`src/rtl/tt_rng_collector.sv`:
```
// tt_rng_collector: packs debiased random bits MSB-first into WIDTH-bit words,
// presents them on a valid/ready port and runs a repetition-count health test.
// A completed word that cannot reach the port waits in the shift register (HOLD)
// while later bits are dropped and counted.
module tt_rng_collector #(
    parameter int WIDTH     = 8,
    parameter int REP_LIMIT = 8
) (
    input  logic             i_clk,
    input  logic             i_rst_n,
    input  logic             i_en,
    input  logic             i_bit_in,
    input  logic             i_bit_valid,
    output logic [WIDTH-1:0] o_word_out,
    output logic             o_word_valid,
    input  logic             i_word_ready,
    output logic             o_health_fail,
    input  logic             i_clr_fail,
    output logic [7:0]       o_drop_cnt
);

    localparam int CW = $clog2(WIDTH + 1);
    localparam int RW = $clog2(REP_LIMIT + 1);

    typedef enum logic [1:0] {
        ST_COLLECT = 2'd0,
        ST_HOLD    = 2'd1,
        ST_FAIL    = 2'd2
    } state_t;

    state_t           r_state;
    logic [WIDTH-1:0] r_shreg;
    logic [CW-1:0]    r_cnt;
    logic [RW-1:0]    r_run;
    logic             r_last;
    logic [WIDTH-1:0] r_word;
    logic             r_wvalid;
    logic             r_fail;
    logic [7:0]       r_drop;

    logic             w_acc;
    logic             w_pop;
    logic             w_port_free;
    logic [RW-1:0]    w_run_nxt;
    logic             w_trip;
    logic [WIDTH-1:0] w_shifted;

    // Bits only count while collecting or holding; FAIL ignores the stream.
    assign w_acc       = i_en & i_bit_valid & (r_state != ST_FAIL);
    assign w_pop       = r_wvalid & i_word_ready;
    assign w_port_free = ~r_wvalid | w_pop;
    assign w_run_nxt   = ((r_run != '0) && (i_bit_in == r_last)) ? r_run + 1'b1 : RW'(1);
    assign w_trip      = w_acc & (w_run_nxt == RW'(REP_LIMIT));
    assign w_shifted   = {r_shreg[WIDTH-2:0], i_bit_in};

    assign o_word_out    = r_word;
    assign o_word_valid  = r_wvalid;
    assign o_health_fail = r_fail;
    assign o_drop_cnt    = r_drop;

    // Collector state machine, health test, output register and drop counter.
    always_ff @(posedge i_clk) begin
        if (!i_rst_n) begin
            r_state  <= ST_COLLECT;
            r_shreg  <= '0;
            r_cnt    <= '0;
            r_run    <= '0;
            r_last   <= 1'b0;
            r_word   <= '0;
            r_wvalid <= 1'b0;
            r_fail   <= 1'b0;
            r_drop   <= '0;
        end else begin
            // A pop empties the port unless a new word loads on the same edge below.
            if (w_pop) r_wvalid <= 1'b0;

            if (w_acc) begin
                r_run  <= w_run_nxt;
                r_last <= i_bit_in;
            end

            case (r_state)
                ST_COLLECT: begin
                    if (w_trip) begin
                        // Trip beats word completion: the partial word is lost.
                        r_fail  <= 1'b1;
                        r_state <= ST_FAIL;
                        r_cnt   <= '0;
                        r_shreg <= '0;
                    end else if (w_acc) begin
                        r_shreg <= w_shifted;
                        if (r_cnt == CW'(WIDTH - 1)) begin
                            r_cnt <= '0;
                            if (w_port_free) begin
                                r_word   <= w_shifted;
                                r_wvalid <= 1'b1;
                            end else begin
                                r_state <= ST_HOLD;
                            end
                        end else begin
                            r_cnt <= r_cnt + 1'b1;
                        end
                    end
                end
                ST_HOLD: begin
                    // Every accepted bit here is discarded, including one on the
                    // transfer cycle or one that trips the health test.
                    if (w_acc && r_drop != 8'hFF) r_drop <= r_drop + 8'd1;
                    if (w_trip) begin
                        r_fail  <= 1'b1;
                        r_state <= ST_FAIL;
                        r_cnt   <= '0;
                        r_shreg <= '0;
                    end else if (w_port_free) begin
                        r_word   <= r_shreg;
                        r_wvalid <= 1'b1;
                        r_cnt    <= '0;
                        r_state  <= ST_COLLECT;
                    end
                end
                ST_FAIL: begin
                    if (i_clr_fail) begin
                        r_fail  <= 1'b0;
                        r_run   <= '0;
                        r_cnt   <= '0;
                        r_state <= ST_COLLECT;
                    end
                end
                default: r_state <= ST_COLLECT;
            endcase
        end
    end

endmodule

```
`config.mk`:
```
export PLATFORM = ihp-sg13g2
export DESIGN_NAME = tt_rng_collector
export DESIGN_NICKNAME = d
export VERILOG_FILES = /design/src/rtl/tt_rng_collector.sv
export SDC_FILE = /design/constraint.sdc
export NUM_CORES = 1
export LEC_CHECK = 0
export BUFFER_PORTS_ARGS = -buffer_cell sg13g2_buf_4
export CORE_ASPECT_RATIO = 0.9
export CORE_MARGIN = 22
export CORE_UTILIZATION = 60
export CTS_CLUSTER_DIAMETER = 40
export DETAILED_ROUTE_END_ITERATION = 16
export PLACE_DENSITY = 0.84
export SLEW_MARGIN = 10
export SYNTH_ARGS = -nofsm -noshare
export SYNTH_HDL_FRONTEND = slang
export SYNTH_SLANG_ARGS = --single-unit
```
`constraint.sdc`:
```
create_clock -name i_clk -period 2.3 [get_ports i_clk]
set_input_delay 0.46 -clock i_clk [delete_from_list [all_inputs] [get_ports i_clk]]
set_output_delay 0.46 -clock i_clk [all_outputs]
set_load 0.03 [all_outputs]
```
==> qor.txt, run 1 <==
status - finished clean
R2R Path End - r_cnt[1]
Filler cells - 282
Final min period - 1.40 ns
CP required - 2.40 ns
worst hold path class - reg -> reg
tapcell count - 0
CTS sink cnt - 37
Routed WL - 5560 microns
Initial Util - 0.608
root buf cell - buf_4
cell area after synthesis - 3520 sq um
slowest CP cell - a221oi_1
DIE HEIGHT - 117 microns
Reg2Reg Setup Slack - 0.94 ns
Synth cell types - 29
period utilisation layout - 0.610
cts hold-fix bufs - 0
max cap viols - 0
predominant post-synthesis flop cell - dfrbpq_1
Reg area - 1810 sq um
Lkg Pwr - 114 nW
Comb pwr share - 0.036
Seq pwr share - 0.723
I/O pins - 25
clock buffer depth - 2
hold endpoint - r_cnt[2]
Clock transition at path regs - 0.04 ns
placement-stage cell area - 4110 sq um
CP peak stage delay - 0.25 ns
Tot GR Track Use - 0.0577
simple-gate share of the synthesized area - 0.248
number of setup buffers added after CTS - 0
post-cts resize count - 0
total clock buffers created by CTS - 9
Max Clk Rate - 0.713 GHz
Compound-Gate Fraction of Synth Area - 0.123
total number of vias - 1568
multiplexer share of the synthesized area - 0.0464
PortBufs - 24
Die W - 125 microns
pins over their fanout limit - 0
skew final - 0.00474 ns
worst slew pin tran - 0.376 ns
Fin Setup TNS - 0 ns
CP Buf/Inv Count - 2
synth top area cells - dfrbpq_1 (52%), nor2_1 (5.8%), a21oi_1 (5.7%)
routed len/inst - 19.7 microns
Clk pwr share - 0.241
Psw - 0.177 mW
Worst R2R Path Depth - 5
largest net degree at the start of global routing - 9
share of the synthesized area in the top cell type - 0.515
vias in the first global route - 1621
fin util - 0.735
share of cells above drive strength 1 - 0.131
Slew Limit Fails - 0
Seq/Total Area, Yosys - 0.515
Avg Inst Size Synth - 16.8 sq um
Via density - 5.56
WHS Path Cells - 1
yosys warns - 1
relative slew slack - 0.850
Switching Share - 0.146
final setup vio count - 0
H-tree depth - 3
Skew-Pair Late Insertion Delay - 0.22 ns
worst r2r src - r_run[0]
first-pass GRT wire length - 9370 microns
CP cell instances - buf_4 -> xor2_1 -> nor3_2 -> a221oi_1 -> buf_1 -> nand2_1 -> a21oi_1
GRT overflow - 0
crit-path max FO - 8
Post-route DRC - 0
Synth Instances - 209
Synth Register Bits - 37
DRT antenna net count - 0
Worst path depth - 7
DR pass1 iterations - 4
core area - 5790 sq um
area taken by multi-input logic gates - 1580 sq um
total die area - 14600 sq um
most frequent cells in the layout - dfrbpq_1 (37), tiehi (37), buf_4 (33), nor2_1 (28), a21oi_1 (22)
WS Path Type - in -> reg
initial drt markers - 71
hpwl dp - 4380 microns
Max VDD drop - 4.10 mV
post-route design area - 4250 sq um
Arrival @ worst endpoint - 1.50 ns
Std-Cell Rows - 19
cell family with most CP delay - compound AO/OA/AOI/OAI gates
XOR/XNOR Fraction of Synth Area - 0.0330
initial antenna violation count - 0
RSZ-0062 raised after global routing - no
Synth-to-Final Area Change - 20.9%
Power Dens Cells - 285 nW/um^2
area leader, netlist - dfrbpq_1
Hold Vio Cnt, Final - 0
Layout Cells excl Fill - 282
placed cell count - 270
hold_sp - r_cnt[2]
Startpoint Class - primary input
main combinational cell family by area after synthesis - simple AND/OR/NAND/NOR gates
CTS tree - built
internal power - 1.04 mW
# diodes - 0
layout net count - 288
Worst setup EP type - flop
gpl congestion - 0.493
==> final cells by class <==
class,count,share of cell area
multi-input combinational,158,0.372
clock buffer,9,0.0307
timing repair buffer,34,0.0989
tie,37,0.0631
inverter,4,0.00512
clock inverter,3,0.00384
sequential,37,0.426
==> metrics by stage <==
step	setup slack, ns	total power [mW]	hold slack (ns)
floorplan	0.928	0.916	0.262
global placement	0.718	0.930	0.276
detailed placement	0.677	0.931	0.290
CTS	0.912	1.22	0.306
global route	0.774	1.26	0.320
finish	0.897	1.21	0.300
==> kinds of logic (layout without fill, tap and decap cells) <==
group / after synthesis / in the layout
AOI/OAI and AO/OA: 43 / 43
xor gates and xnor gates: 8 / 8
buffers and inverters: 13 / 50
DFF: 37 / 37
muxes: 9 / 9
other: 1 / 37
and+or+nand+nor: 98 / 98
==> per-layer routing <==
metal	track usage	wire (microns)	vias to the layer above	part of all wire
Metal1	-	-	866	-
Metal2	0.142	2890	671	0.52
Metal3	0.0948	2490	26	0.45
Metal4	0	152	5	0.027
Metal5	0	34	-	0.0061
==> power groups by stage <==
stage,logic [mW],clock network [mW],registers (mW)
2_1_floorplan,0.0286,0,0.887
3_3_place_gp,0.0419,0,0.888
3_5_place_dp,0.0423,0,0.888
4_1_cts,0.0424,0.303,0.878
5_1_grt,0.0489,0.329,0.877
6_report,0.0435,0.293,0.878
==> synth_stat cells, types with 2 or more instances <==
cell type	count
a21o_1	2
a21oi_1	22
a221oi_1	3
a22oi_1	10
and2_1	7
buf_1	4
buf_2	3
dfrbpq_1	37
inv_1	4
mux2_1	9
nand2_1	19
nand2b_1	13
nand3_1	6
nand3b_1	6
nand4_1	2
nor2_1	28
nor2b_1	2
nor3_1	7
nor3_2	2
nor4_1	3
o21ai_1	6
xnor2_1	2
xor2_1	6
==> how the worst max path moves through the flow <==
stage | startpoint | to | slack (ns)
after floorplan | i_bit_in | o_word_out[7] | 0.93
final | i_bit_in | o_word_out[5] | 0.90
after CTS | i_bit_in | o_word_out[5] | 0.91
after global routing | i_bit_in | o_word_out[5] | 0.77
after detailed placement | i_bit_in | o_word_out[5] | 0.68
after global placement | i_bit_valid | r_cnt[0] | 0.72
==> registers in the layout (all words and copies together), names as in the netlist <==
register       flops
r_last             1
r_shreg            8
o_word_out         8
o_health_fail      1
r_state            2
r_cnt              4
o_drop_cnt         8
r_run              4
o_word_valid       1
(Power assumes the default switching activity.)
==> run 2, diff against run 1 <==
--- a/config.mk
+++ b/config.mk
@@ -5,13 +5,14 @@
 export SDC_FILE = /design/constraint.sdc
 export NUM_CORES = 1
 export LEC_CHECK = 0
+export ABC_AREA = 1
 export BUFFER_PORTS_ARGS = -buffer_cell sg13g2_buf_4
 export CORE_ASPECT_RATIO = 0.9
 export CORE_MARGIN = 22
-export CORE_UTILIZATION = 60
+export CORE_UTILIZATION = 52
 export CTS_CLUSTER_DIAMETER = 40
 export DETAILED_ROUTE_END_ITERATION = 16
-export PLACE_DENSITY = 0.84
+export PLACE_DENSITY = 0.77
 export SLEW_MARGIN = 10
 export SYNTH_ARGS = -nofsm -noshare
 export SYNTH_HDL_FRONTEND = slang
==> constraint.sdc (replaced) <==
create_clock -name i_clk -period 1.25 [get_ports i_clk]
set_input_delay 0.25 -clock i_clk [delete_from_list [all_inputs] [get_ports i_clk]]
set_output_delay 0.25 -clock i_clk [all_outputs]
set_load 0.03 [all_outputs]
==> run 2 against run 1 <==
- largest power group unchanged
- cell area up 14%
- count of clock-buffer cells in the layout unchanged
- clock power up 82%
- sequential cell count unchanged
- the flow now finishes with violations (setup timing)
==> qor.txt, run 2 <==
final setup vio count - 1 (+1)
DR pass1 iterations - 4 (unchanged)
DRT antenna net count - 0 (unchanged)
Switching Share - 0.151 (+0.00454)
CTS tree - built
Power Dens Cells - 471 nW/um^2 (+65%)
Tot GR Track Use - 0.0568 (-0.000849)
worst slew pin tran - 0.190 ns (-0.185 ns)
multiplexer share of the synthesized area - 0 (-0.0464)
largest net degree at the start of global routing - 9 (unchanged)
gpl congestion - 0.489 (-0.91%)
CP startpoint - o_drop_cnt[0]
predominant post-synthesis flop cell - dfrbpq_1
H-tree depth - 3 (unchanged)
total clock buffers created by CTS - 9 (unchanged)
XOR/XNOR Fraction of Synth Area - 0.0159 (-0.0171)
routed len/inst - 19.1 microns (-3.0%)
Hold Vio Cnt, Final - 0 (unchanged)
setup ws final - -0.0102 ns (-0.907 ns)
internal power - 1.93 mW (+87%)
Worst setup EP type - flop
cell area after synthesis - 3640 sq um (+3.5%)
Post-route DRC - 0 (unchanged)
Final min period - 1.26 ns
area leader, netlist - dfrbpq_1
post-placement worst setup slack - -0.0250 ns (-0.702 ns)
Avg Inst Size Synth - 14.4 sq um (-14%)
Comb pwr share - 0.051 (+0.015)
worst hold path class - in -> reg
Slew Limit Fails - 0 (unchanged)
crit-path max FO - 4 (-4)
Seq pwr share - 0.714 (-0.009)
WS Path Type - reg -> reg
total die area - 16300 sq um (+12%)
initial antenna violation count - 0 (unchanged)
GRT overflow - 0 (unchanged)
status - finished, violations left
skew final - 0.00336 ns (-0.00138 ns)
Compound-Gate Fraction of Synth Area - 0.133 (+0.0109)
RSZ-0062 raised after global routing - yes
Clk pwr share - 0.234 (-0.007)
first-pass GRT wire length - 10400 microns (+11%)
worst r2r src - o_drop_cnt[0]
# diodes - 0 (unchanged)
DIE HEIGHT - 123 microns (+5.8%)
Setup crit end - o_drop_cnt[4]
Clock transition at path regs - 0.04 ns (about the same)
clock buffer depth - 2 (unchanged)
Psw - 0.343 mW (+93%)
Synth cell types - 25 (-14%)
R2R Path End - o_drop_cnt[4]
Worst R2R Path Depth - 12 (+7)
Synth Instances - 253 (+21%)
pins over their fanout limit - 0 (unchanged)
Arrival @ worst endpoint - 1.38 ns (-0.12 ns)
Reg2Reg Setup Slack - -0.01 ns (-0.95 ns)
max cap viols - 0 (unchanged)
layout net count - 372 (+29%)
most frequent cells after synthesis - nand2_1 (49), a21oi_1 (39), dfrbpq_1 (37)
relative slew slack - 0.924 (+0.0739)
Synth Register Bits - 37 (unchanged)
Max VDD drop - 5.21 mV (+27%)
most frequent cells in the layout - nand2_1 (40), buf_1 (40), tiehi (37), a21oi_1 (36), buf_4 (35)
Die W - 132 microns (+6.0%)
period utilisation layout - 1.01
initial drt markers - 122 (+72%)
simple-gate share of the synthesized area - 0.290 (+0.0419)
hpwl dp - 5040 microns (+15%)
total number of vias - 1893 (+21%)
Synth-to-Final Area Change - 32.6%
core area - 6640 sq um (+15%)
PortBufs - 24 (unchanged)
root buf cell - buf_4
Filler cells - 324 (+15%)
yosys warns - 1 (unchanged)
Tot Pwr - 2.28 mW (+88%)
Startpoint Class - flop
hold_ws - 0.201 ns (-0.0990 ns)
Seq/Total Area, Yosys - 0.498 (-0.0175)
violated checks - setup timing
vias in the first global route - 1783 (+10%)
CTS sink cnt - 37 (unchanged)
Initial Util - 0.549 (-0.0591)
CP required - 1.37 ns (-1.03 ns)
Via density - 5.17 (-7.0%)
Skew-Pair Late Insertion Delay - 0.23 ns (about the same)
Lkg Pwr - 139 nW (+21%)
main combinational cell family by area after synthesis - simple AND/OR/NAND/NOR gates
Std-Cell Rows - 20 (+1)
Routed WL - 7000 microns (+26%)
tapcell count - 0 (unchanged)
share of the synthesized area in the top cell type - 0.498 (-0.0175)
count leader, synth - nand2_1
synth top area cells - dfrbpq_1 (50%), nand2_1 (9.8%), a21oi_1 (9.7%)
I/O pins - 25 (unchanged)
share of cells above drive strength 1 - 0.246 (+0.115)
Max Clk Rate - 0.794 GHz
[run 2: changes by cell type after synthesis, moves of 4 or more]
cell      before  now
a22oi_1       10    3
nand2_2        0    7
mux2_1         9    0
nor2_2         0    6
xor2_1         6    1
nand2b_1      13    4
nand3b_1       6    0
nor3_1         7   11
a21oi_1       22   39
inv_1          4   24
nor2b_1        2    7
o21ai_1        6   11
nand2_1       19   49
and2_1         7    0
[run 2: worst min path at each step]
stage              from             to  slack, ns  depth (start not counted)
6_report        i_rst_n         r_last       0.20                          3
5_1_grt         i_rst_n  o_word_out[6]       0.18                          3
4_1_cts         i_rst_n         r_last       0.20                          3
3_5_place_dp   r_cnt[3]       r_cnt[3]       0.30                          2
3_3_place_gp   r_cnt[3]       r_cnt[3]       0.28                          2
2_1_floorplan  r_cnt[3]       r_cnt[3]       0.26                          2
[run 2: final cells by class]
type                            instances  area (sq um)  area share
Clock buffer                            9           131      0.0270
Clock inverter                          3          16.3     0.00338
Inverter                               28           163      0.0338
Multi-Input combinational cell        181          1690       0.349
Sequential cell                        37          1830       0.378
Tie cell                               37           269      0.0556
Timing Repair Buffer                   71           742       0.154
[run 2: what timing repair did]
action                     in CTS  in global routing
setup endpoints to repair       1                 24
setup buffers                   0                 26
pin swaps                       0                 16
resized for setup               1                 26
hold buffers                    0                  0
[run 2: worst max-delay path, cell delays in order, from the launching register on]
cell and delay [ns]:
dfrbpq_1 0.19, nand2_2 0.08, nor3_2 0.14, buf_1 0.10, buf_1 0.07, buf_1 0.07
buf_1 0.06, buf_1 0.07, buf_1 0.08, buf_1 0.07, buf_1 0.08, a21oi_2 0.07
nor2_2 0.05
[run 2: cell families after synthesis]
kind of cell	Yosys count
DFF	37
other	1
AOI/OAI and AO/OA	53
and+or+nand+nor	124
buffers and inverters	34
xor gates and xnor gates	4
[run 2: routing by layer]
| metal | global-route usage | wire [microns] | vias to the layer above |
|---|---|---|---|
| Metal5 | 0 | 0 | - |
| Metal1 | - | - | 1035 |
| Metal2 | 0.154 | 4160 | 805 |
| Metal4 | 0.000564 | 245 | 0 |
| Metal3 | 0.0812 | 2590 | 53 |
[run 2: power by group through the flow]
| stage | clock, mW | sequential [mW] | combinational (mW) |
|---|---|---|---|
| 2_1_floorplan | 0 | 1.64 | 0.0709 |
| 3_3_place_gp | 0 | 1.64 | 0.103 |
| 3_5_place_dp | 0 | 1.64 | 0.106 |
| 4_1_cts | 0.552 | 1.62 | 0.106 |
| 5_1_grt | 0.591 | 1.63 | 0.130 |
| 6_report | 0.534 | 1.63 | 0.117 |
[run 2: stage by stage]
stage	area [sq um]	utilization	setup TNS, ns	std cells
5_1_grt	4830	0.728	-0.779	366
3_5_place_dp	4400	0.662	-0.0363	328
6_report	4830	0.728	-0.0102	366
4_1_cts	4550	0.684	0	340
2_1_floorplan	3900	-	0	289
3_3_place_gp	4400	0.662	0	328
